===== config.mk =====
export PLATFORM = ihp-sg13g2
export DESIGN_NAME = sipo_frame_receiver
export DESIGN_NICKNAME = d
export VERILOG_FILES = /design/src/rtl/sipo_pkg.sv /design/src/rtl/sipo_out_buffer.sv /design/src/rtl/sipo_frame_receiver.sv
export SDC_FILE = /design/constraint.sdc
export NUM_CORES = 1
export LEC_CHECK = 0
export ABC_AREA = 1
export BUFFER_PORTS_ARGS = -buffer_cell sg13g2_buf_2
export CAP_MARGIN = 20
export CORE_AREA = 20 20 83 86
export DETAILED_ROUTE_END_ITERATION = 8
export DIE_AREA = 0 0 103 106
export PLACE_DENSITY = 0.53
export SLEW_MARGIN = 20
export SYNTH_ARGS = -nofsm -noshare
export SYNTH_HDL_FRONTEND = slang
export SYNTH_SLANG_ARGS = --single-unit

===== constraint.sdc =====
create_clock -name clock -period 1.05 [get_ports clock]
set_input_delay 0.1575 -clock clock [delete_from_list [all_inputs] [get_ports clock]]
set_output_delay 0.1575 -clock clock [all_outputs]
set_load 0.1 [all_outputs]

===== src/rtl/sipo_pkg.sv =====
// rtl/sipo_pkg.sv - shared states, frame constants and parity helper for the SIPO receiver
package sipo_pkg;

  typedef enum logic [1:0] {
    IDLE = 2'd0,
    DATA = 2'd1,
    PAR  = 2'd2,
    STOP = 2'd3
  } rx_state_t;

  localparam logic START_BIT = 1'b1;
  localparam logic STOP_BIT  = 1'b0;

  // Even parity over up to 16 data bits; callers zero-extend narrower words
  function automatic logic even_parity(input logic [15:0] data);
    return ^data;
  endfunction

endpackage


===== src/rtl/sipo_out_buffer.sv =====
// rtl/sipo_out_buffer.sv - one-entry valid/ready holding register with overrun detection
module sipo_out_buffer
  import sipo_pkg::*;
#(
  parameter int WIDTH = 4
) (
  input  logic             clock,
  input  logic             reset_n,
  input  logic             load,
  input  logic [WIDTH-1:0] load_data,
  input  logic             load_perr,
  input  logic             out_ready,
  input  logic             clear_err,
  output logic [WIDTH-1:0] parallel_out,
  output logic             out_valid,
  output logic             parity_err,
  output logic             overrun
);

  logic accept;
  logic drop;

  // A new word fits when the slot is empty or is being consumed on this edge
  assign accept = load && (!out_valid || out_ready);
  assign drop   = load && out_valid && !out_ready;

  // Holding register: load wins over a plain handshake clear
  always_ff @(posedge clock or negedge reset_n) begin
    if (!reset_n) begin
      parallel_out <= '0;
      parity_err   <= 1'b0;
      out_valid    <= 1'b0;
    end else if (accept) begin
      parallel_out <= load_data;
      parity_err   <= load_perr;
      out_valid    <= 1'b1;
    end else if (out_valid && out_ready) begin
      out_valid    <= 1'b0;
    end
  end

  // Sticky overrun flag; a new drop beats a simultaneous clear
  always_ff @(posedge clock or negedge reset_n) begin
    if (!reset_n) begin
      overrun <= 1'b0;
    end else if (drop) begin
      overrun <= 1'b1;
    end else if (clear_err) begin
      overrun <= 1'b0;
    end
  end

endmodule


===== src/rtl/sipo_frame_receiver.sv =====
// rtl/sipo_frame_receiver.sv - serial frame receiver: start, data, optional parity, stop
module sipo_frame_receiver
  import sipo_pkg::*;
#(
  parameter int WIDTH     = 4,
  parameter int PARITY_EN = 1,
  parameter int MSB_FIRST = 1
) (
  input  logic             clock,
  input  logic             reset_n,
  input  logic             serial_in,
  input  logic             shift,
  output logic [WIDTH-1:0] parallel_out,
  output logic             out_valid,
  input  logic             out_ready,
  output logic             parity_err,
  output logic             frame_err,
  output logic             overrun,
  input  logic             clear_err
);

  localparam int CNT_W = $clog2(WIDTH);

  rx_state_t        state_q, state_d;
  logic [CNT_W-1:0] count_q, count_d;
  logic [WIDTH-1:0] acc_q, acc_d;
  logic             par_q, par_d;
  logic             word_done;
  logic             frame_set;
  logic             perr_calc;

  // Parity mismatch of the assembled word against the received parity bit
  assign perr_calc = (PARITY_EN != 0) && (even_parity(16'(acc_q)) != par_q);

  // FSM, bit counter, accumulator and captured parity registers
  always_ff @(posedge clock or negedge reset_n) begin
    if (!reset_n) begin
      state_q <= IDLE;
      count_q <= '0;
      acc_q   <= '0;
      par_q   <= 1'b0;
    end else begin
      state_q <= state_d;
      count_q <= count_d;
      acc_q   <= acc_d;
      par_q   <= par_d;
    end
  end

  // Next-state logic; nothing moves on edges without a shift strobe
  always_comb begin
    state_d   = state_q;
    count_d   = count_q;
    acc_d     = acc_q;
    par_d     = par_q;
    word_done = 1'b0;
    frame_set = 1'b0;
    if (shift) begin
      case (state_q)
        IDLE: begin
          if (serial_in == START_BIT) begin
            state_d = DATA;
            count_d = '0;
          end
        end
        DATA: begin
          if (MSB_FIRST != 0) acc_d = {acc_q[WIDTH-2:0], serial_in};
          else                acc_d = {serial_in, acc_q[WIDTH-1:1]};
          if (count_q == CNT_W'(WIDTH - 1)) begin
            count_d = '0;
            state_d = (PARITY_EN != 0) ? PAR : STOP;
          end else begin
            count_d = count_q + 1'b1;
          end
        end
        PAR: begin
          par_d   = serial_in;
          state_d = STOP;
        end
        STOP: begin
          state_d = IDLE;
          if (serial_in == STOP_BIT) word_done = 1'b1;
          else                       frame_set = 1'b1;
        end
        default: state_d = IDLE;
      endcase
    end
  end

  // Sticky framing error; a new bad stop bit beats a simultaneous clear
  always_ff @(posedge clock or negedge reset_n) begin
    if (!reset_n) begin
      frame_err <= 1'b0;
    end else if (frame_set) begin
      frame_err <= 1'b1;
    end else if (clear_err) begin
      frame_err <= 1'b0;
    end
  end

  sipo_out_buffer #(.WIDTH(WIDTH)) u_out_buffer (
    .clock        (clock),
    .reset_n      (reset_n),
    .load         (word_done),
    .load_data    (acc_q),
    .load_perr    (perr_calc),
    .out_ready    (out_ready),
    .clear_err    (clear_err),
    .parallel_out (parallel_out),
    .out_valid    (out_valid),
    .parity_err   (parity_err),
    .overrun      (overrun)
  );

endmodule


==> qor.csv, run 1 <==
stage,metric,value,unit
die,IO Count,14,
finish,fillcell total,251,
drt,total routed wirelength,2207,microns
finish,Post-Layout Cell Count,110,
power_and_ir_drop,Leak Pwr,139.7,nW
yosys,cell area after synthesis,0.001379,sq mm
sta,Max Clock Freq,1102,MHz
cts,clock buffer depth,2,
setup_path,nature of the critical path startpoint,flop,
place,final HPWL from detailed placement,1730,microns
place,Port Buffers,13,
power_and_ir_drop,Clock power frac,10.0,%
yosys,post-synthesis sequential area ratio,60.39,%
finish,"commonest cells after routing, fill and taps aside","19 x buf_2, 17 x dfrbpq_1, 15 x nand2_1",
setup_path,"Slowest-stage cell, CP",dfrbpq_1,
drt,DR iter-0 viols,7,
setup_path,crit path DAT,970,ps
cts,post-cts gate resize count,0,
yosys,xor and xnor area share after synthesis,1.053,%
finish,area of the multi-input gates,468.1,sq um
finish,ANT cells,0,
global_routing,initial antenna violation count,0,
setup_path,CP Cell Sequence,inv_4 > nor3_2 > nand2_2 > nor2b_2 > buf_1 > nor2_1 > a21oi_1,
power_and_ir_drop,sequential share of power,54.2,%
place,dpl cells,100,
sta,Layout Skew,3.990,ps
cts,CTS Buf Count,5,
power_and_ir_drop,Power Density,1556,mW/mm^2
sta,max-fanout violation count,0,
drt,per-cell routed wire length,20.06,microns
yosys,Yosys cell types,17,
finish,area grow syn2layout,16.32,%
sta,Tcrit/Tclk final,86.45,%
sta,Slew headroom,91.06,%
die,Die W,103,microns
sta,Slew @ Worst Pin,224.2,ps
status,outcome,completed,
setup_path,crit-path max FO,4,
power_and_ir_drop,Sw Share,36.39,%
yosys,Synthesized Nets,89,
cts,H-Tree Level Count,2,
power_and_ir_drop,cell-internal power,0.001588,W
die,Die Area,0.01092,sq mm
cts,TritonCTS sink count,17,
sta,final setup vio count,0,
worst_hold_path,Hold Path Class,input port to flop,
drt,DR vias,600,
drt,Vias/cell,5.455,
global_routing,gr usage total,3.314,%
cts,Clock Pin Slew Worst Setup and Hold Paths,50,ps
yosys,Cells after Synth,83,
cts,worst skew pair latency,180,ps
setup_path,max incr delay on CP,240,ps
setup_path,WS Path Type,flop to flop,
place,RePlAce Congestion,0.5068,
die,Rows,16,
drt,first drt pass iteration count,4,
global_routing,number of global-route vias before repair,644,
die,tap cells,0,
setup_path,CP required,1110,ps
finish,final net count,115,
die,Die H,106,microns
sta,Slew Limit Fails,0,
sta,Setup TNS,0,ps
global_routing,wire length of the first global-routing pass,3787,microns
die,core footprint,0.003774,sq mm
cts,root buffer cell,buf_2,
power_and_ir_drop,switching power,0.0009084,W
sta,RSZ-0062 raised after global routing,false,
finish,area occupied by registers,832.8,sq um
finish,share of cells above drive strength 1,22.73,%
yosys,Compound-Gate Fraction of Synth Area,10.53,%
sta,Final min period,907.8,ps
yosys,simple-gate area share of the yosys netlist,22.37,%
yosys,synth warn,1,
yosys,number of synthesized register bits,17,
yosys,combinational family with the most area after synthesis,simple AND/OR/NAND/NOR gates,
power_and_ir_drop,logic gate share of total power,35.8,%
sta,final hold vios,0,
setup_path,crit path capture type,flop,
run,Max-cap violations,0,
finish,"commonest non-fill, non-tap cell in the layout",buf_2,
drt,Final ANT Viol Nets,0,
power_and_ir_drop,Peak VDD IR,5845,uV
cts,CTS tree,done,
global_routing,largest net degree at the start of global routing,9,
drt,DRC violations left,0,
die,initial core utilization,36.54,%
global_routing,total gr overflow,0,
yosys,mean post-synth cell area,16.61,sq um
yosys,mux cell area share after synthesis,0,%
==> worst max-delay path: cells and delay by family (launching register included) <==
kind                   cells  cell delay (ps)
AO/OA/AOI/OAI              1               60
flip-flops                 1              240
buffers and inverters      2              160
AND/OR/NAND/NOR            4              330
==> final timing paths <==
check | startpoint | end | slack (ps) | cells after the start
setup / recovery | state_q[1] | u_out_buffer.parallel_out[0] | 140 | 7
hold / removal | clear_err | frame_err | 130 | 2
setup reg to reg | state_q[1] | u_out_buffer.parallel_out[0] | 140 | 7
hold reg to reg | u_out_buffer.parity_err | u_out_buffer.parity_err | 300 | 2
max in group asynchronous | reset_n | count_q[0] | 620 | 2
min in group asynchronous | reset_n | frame_err | 140 | 1
==> per-layer routing <==
layer | share of wire [%] | global-route usage (%) | routed length [microns] | up-vias
Metal1 | - | - | - | 333
Metal2 | 52 | 8.460 | 1142 | 261
Metal3 | 48 | 5.267 | 1050 | 6
Metal4 | 0.63 | 0 | 14 | 0
Metal5 | 0 | 0 | 0 | -
==> synthesized netlist by cell type (all sizes together) <==
master,count,share of area (%)
dfrbpq,17,60
nand2,16,8.7
inv,12,5.7
o21ai,9,5.9
a21oi,7,4.6
nor2,7,3.7
nand3,5,3.3
nand2b,4,2.6
nor2b,2,1.6
nor3,2,1.8
and2,1,0.66
xnor2,1,1.1
==> flip-flops by register name, indices dropped and copies added, names as in the netlist <==
register,flops
frame_err,1
acc_q,4
u_out_buffer.out_valid,1
par_q,1
count_q,2
state_q,2
u_out_buffer.overrun,1
u_out_buffer.parallel_out,4
u_out_buffer.parity_err,1
==> area by class of cell <==
class                   count  share of cell area, %
clock buffers               5                  2.828
multi-input cells          54                  29.19
repair buffers             19                  10.18
clock inverters             3                  1.018
flip-flops and latches     17                  51.92
inverters                  12                  4.864
==> stage by stage <==
stage	area, sq um	util (%)	hold WS [ps]	worst slack [ps]	total power [W]
floorplan	1379	-	238.6	50.42	0.002065
global placement	1526	40.43	286.6	101.9	0.002267
detailed placement	1526	40.43	283.2	71.14	0.002270
CTS	1588	42.07	117.4	53.75	0.002521
global route	1604	42.50	113.8	58.46	0.002656
finish	1604	42.50	126.0	142.2	0.002496
==> power by group through the flow <==
| stage | combinational [W] | sequential [W] | clock [W] |
|---|---|---|---|
| after detailed placement | 0.000902 | 0.00137 | 0 |
| after floorplan | 0.000340 | 0.00173 | 0 |
| after global routing | 0.000987 | 0.00138 | 0.000290 |
| after CTS | 0.000902 | 0.00136 | 0.000262 |
| after global placement | 0.000895 | 0.00137 | 0 |
| final | 0.000894 | 0.00135 | 0.000249 |
==> cell families after synthesis <==
family / count (synthesis)
and+or+nand+nor: 37
DFF: 17
AOI/OAI and AO/OA: 16
buffers and inverters: 12
xor gates and xnor gates: 1
==> what timing repair did <==
item | CTS | global route
hold buffers | 0 | 0
setup endpoints to repair | 0 | 1
setup buffers | 0 | 2
Note: power is estimated with default switching activity, not from simulation.
==> run 2: changes to the inputs <==
Settings changed: CTS_BUF_LIST set to sg13g2_buf_8.
==> run 2 against run 1 <==
- critical path depth unchanged
- via count up 0.17%
- fmax up 0.98%
- sequential power about the same
- sequential share of layout area down 2.2 points
- critical endpoint unchanged
==> qor.csv, run 2 (synthesized netlist as in run 1, its figures left out) <==
stage,metric,value,unit,change
status,outcome,completed,,unchanged
place,RePlAce Congestion,0.5068,,unchanged
drt,DR iter-0 viols,18,,was 7
global_routing,gr usage total,3.420,%,was 3.314%
finish,ANT cells,0,,unchanged
drt,Final ANT Viol Nets,0,,unchanged
setup_path,crit-path max FO,4,,unchanged
sta,Slew Limit Fails,0,,unchanged
sta,Slew @ Worst Pin,223.9,ps,was 224.2 ps
cts,Clock Pin Slew Worst Setup and Hold Paths,20,ps,was 50 ps
run,Max-cap violations,0,,unchanged
finish,"commonest cells after routing, fill and taps aside","17 x dfrbpq_1, 15 x nand2_1, 14 x buf_2",,"was 19 x buf_2, 17 x dfrbpq_1, 15 x nand2_1"
worst_hold_path,Hold Path Class,input port to flop,,unchanged
finish,area occupied by registers,832.8,sq um,unchanged
sta,Final min period,899.0,ps,was 907.8 ps
sta,RSZ-0062 raised after global routing,false,,unchanged
power_and_ir_drop,Leak Pwr,137.9,nW,was 139.7 nW
die,IO Count,14,,unchanged
finish,biggest registers after layout,"acc_q: 4 flops, u_out_buffer.parallel_out: 4 flops",,unchanged
setup_path,CP required,1060,ps,was 1110 ps
global_routing,largest net degree at the start of global routing,9,,unchanged
finish,area of the multi-input gates,468.1,sq um,unchanged
finish,area grow syn2layout,21.58,%,was 16.32%
sta,Hold Worst Slack,176.4,ps,was 126.0 ps
finish,"commonest non-fill, non-tap cell in the layout",dfrbpq_1,,was buf_2
cts,hold_buf cts,0,,unchanged
setup_path,WS Path Type,flop to flop,,unchanged
power_and_ir_drop,Power Total,0.002796,W,was 0.002496 W
cts,clock buffer depth,2,,unchanged
finish,final net count,115,,unchanged
finish,share of cells above drive strength 1,22.73,%,unchanged
drt,DRC violations left,0,,unchanged
cts,worst skew pair latency,140,ps,was 180 ps
power_and_ir_drop,Peak VDD IR,8110,uV,was 5845 uV
sta,Slew headroom,91.07,%,was 91.06%
cts,CTS Buf Count,5,,unchanged
global_routing,wire length of the first global-routing pass,3808,microns,was 3787 microns
sta,final setup vio count,0,,unchanged
global_routing,total gr overflow,0,,unchanged
cts,root buffer cell,buf_8,,was buf_2
cts,post-cts gate resize count,0,,unchanged
global_routing,initial antenna violation count,0,,unchanged
global_routing,number of global-route vias before repair,642,,was 644
cts,H-Tree Level Count,2,,unchanged
die,Die Area,0.01092,sq mm,unchanged
die,Rows,16,,unchanged
drt,first drt pass iteration count,4,,unchanged
sta,final hold vios,0,,unchanged
die,Die W,103,microns,unchanged
drt,DR vias,601,,was 600
setup_path,crit path capture type,flop,,unchanged
die,core footprint,0.003774,sq mm,unchanged
sta,Tcrit/Tclk final,85.62,%,was 86.45%
cts,setup bufs post-CTS,0,,unchanged
setup_path,nature of the critical path startpoint,flop,,unchanged
die,Die H,106,microns,unchanged
setup_path,crit path DAT,910,ps,was 970 ps
sta,Layout Skew,1.601,ps,was 3.990 ps
cts,TritonCTS sink count,17,,unchanged
finish,fillcell total,246,,was 251
drt,total routed wirelength,2221,microns,was 2207 microns
drt,per-cell routed wire length,20.19,microns,was 20.06 microns
die,initial core utilization,36.54,%,unchanged
drt,Vias/cell,5.464,,was 5.455
sta,max-fanout violation count,0,,unchanged
sta,Setup TNS,0,ps,unchanged
die,tap cells,0,,unchanged
cts,CTS tree,done,,unchanged
place,final HPWL from detailed placement,1730,microns,unchanged
sta,Max Clock Freq,1112,MHz,was 1102 MHz
power_and_ir_drop,Power Density,1668,mW/mm^2,was 1556 mW/mm^2
place,Port Buffers,13,,unchanged
run 2: path summary, 6_finish.rpt:
path                                              start  cells after the start                      endpoint  slack (ps)
worst max-delay path                         state_q[1]                      7  u_out_buffer.parallel_out[0]         150
worst min-delay path                          clear_err                      2                     frame_err         180
worst max register to register               state_q[1]                      7  u_out_buffer.parallel_out[0]         150
worst min register to register  u_out_buffer.parity_err                      2       u_out_buffer.parity_err         290
max in group asynchronous                       reset_n                      2                    count_q[0]         570
min in group asynchronous                       reset_n                      1                     frame_err         190
run 2: layer usage:
layer / wire (microns) / vias up / track usage (%) / share of wire, %
Metal1: - / 334 / - / -
Metal2: 1167 / 261 / 9.011 / 53
Metal3: 1039 / 6 / 5.234 / 47
Metal4: 14 / 0 / 0 / 0.63
Metal5: 0 / - / 0 / 0
run 2: power breakdown:
part           total (W)  switching [W]  internal [W]
registers        0.00136       0.000112       0.00125
clock network   0.000539       0.000180      0.000358
logic           0.000895       0.000653      0.000242
total            0.00280       0.000945       0.00185
run 2: metrics by stage:
stage / area (sq um) / std cells / util, % / worst slack (ps)
detailed placement: 1526 / 100 / 40.43 / 71.14
finish: 1677 / 110 / 44.42 / 151.0
global placement: 1526 / 100 / 40.43 / 101.9
global route: 1677 / 110 / 44.42 / 76.20
floorplan: 1379 / 83 / - / 50.42
CTS: 1660 / 108 / 43.99 / 67.33
run 2: layout make-up:
type	instances	area share, %
sequential	17	49.68
inverter	12	4.654
timing repair buffer	19	9.740
clock inverter	3	0.9740
multi-input combinational	54	27.92
clock buffer	5	7.035
run 2: critical path, cell delays in order, from the launching register on:
cell and delay, ps:
dfrbpq_1 230, inv_4 50, nor3_2 130, nand2_2 90
nor2b_2 70, buf_1 110, nor2_1 40, a21oi_1 60
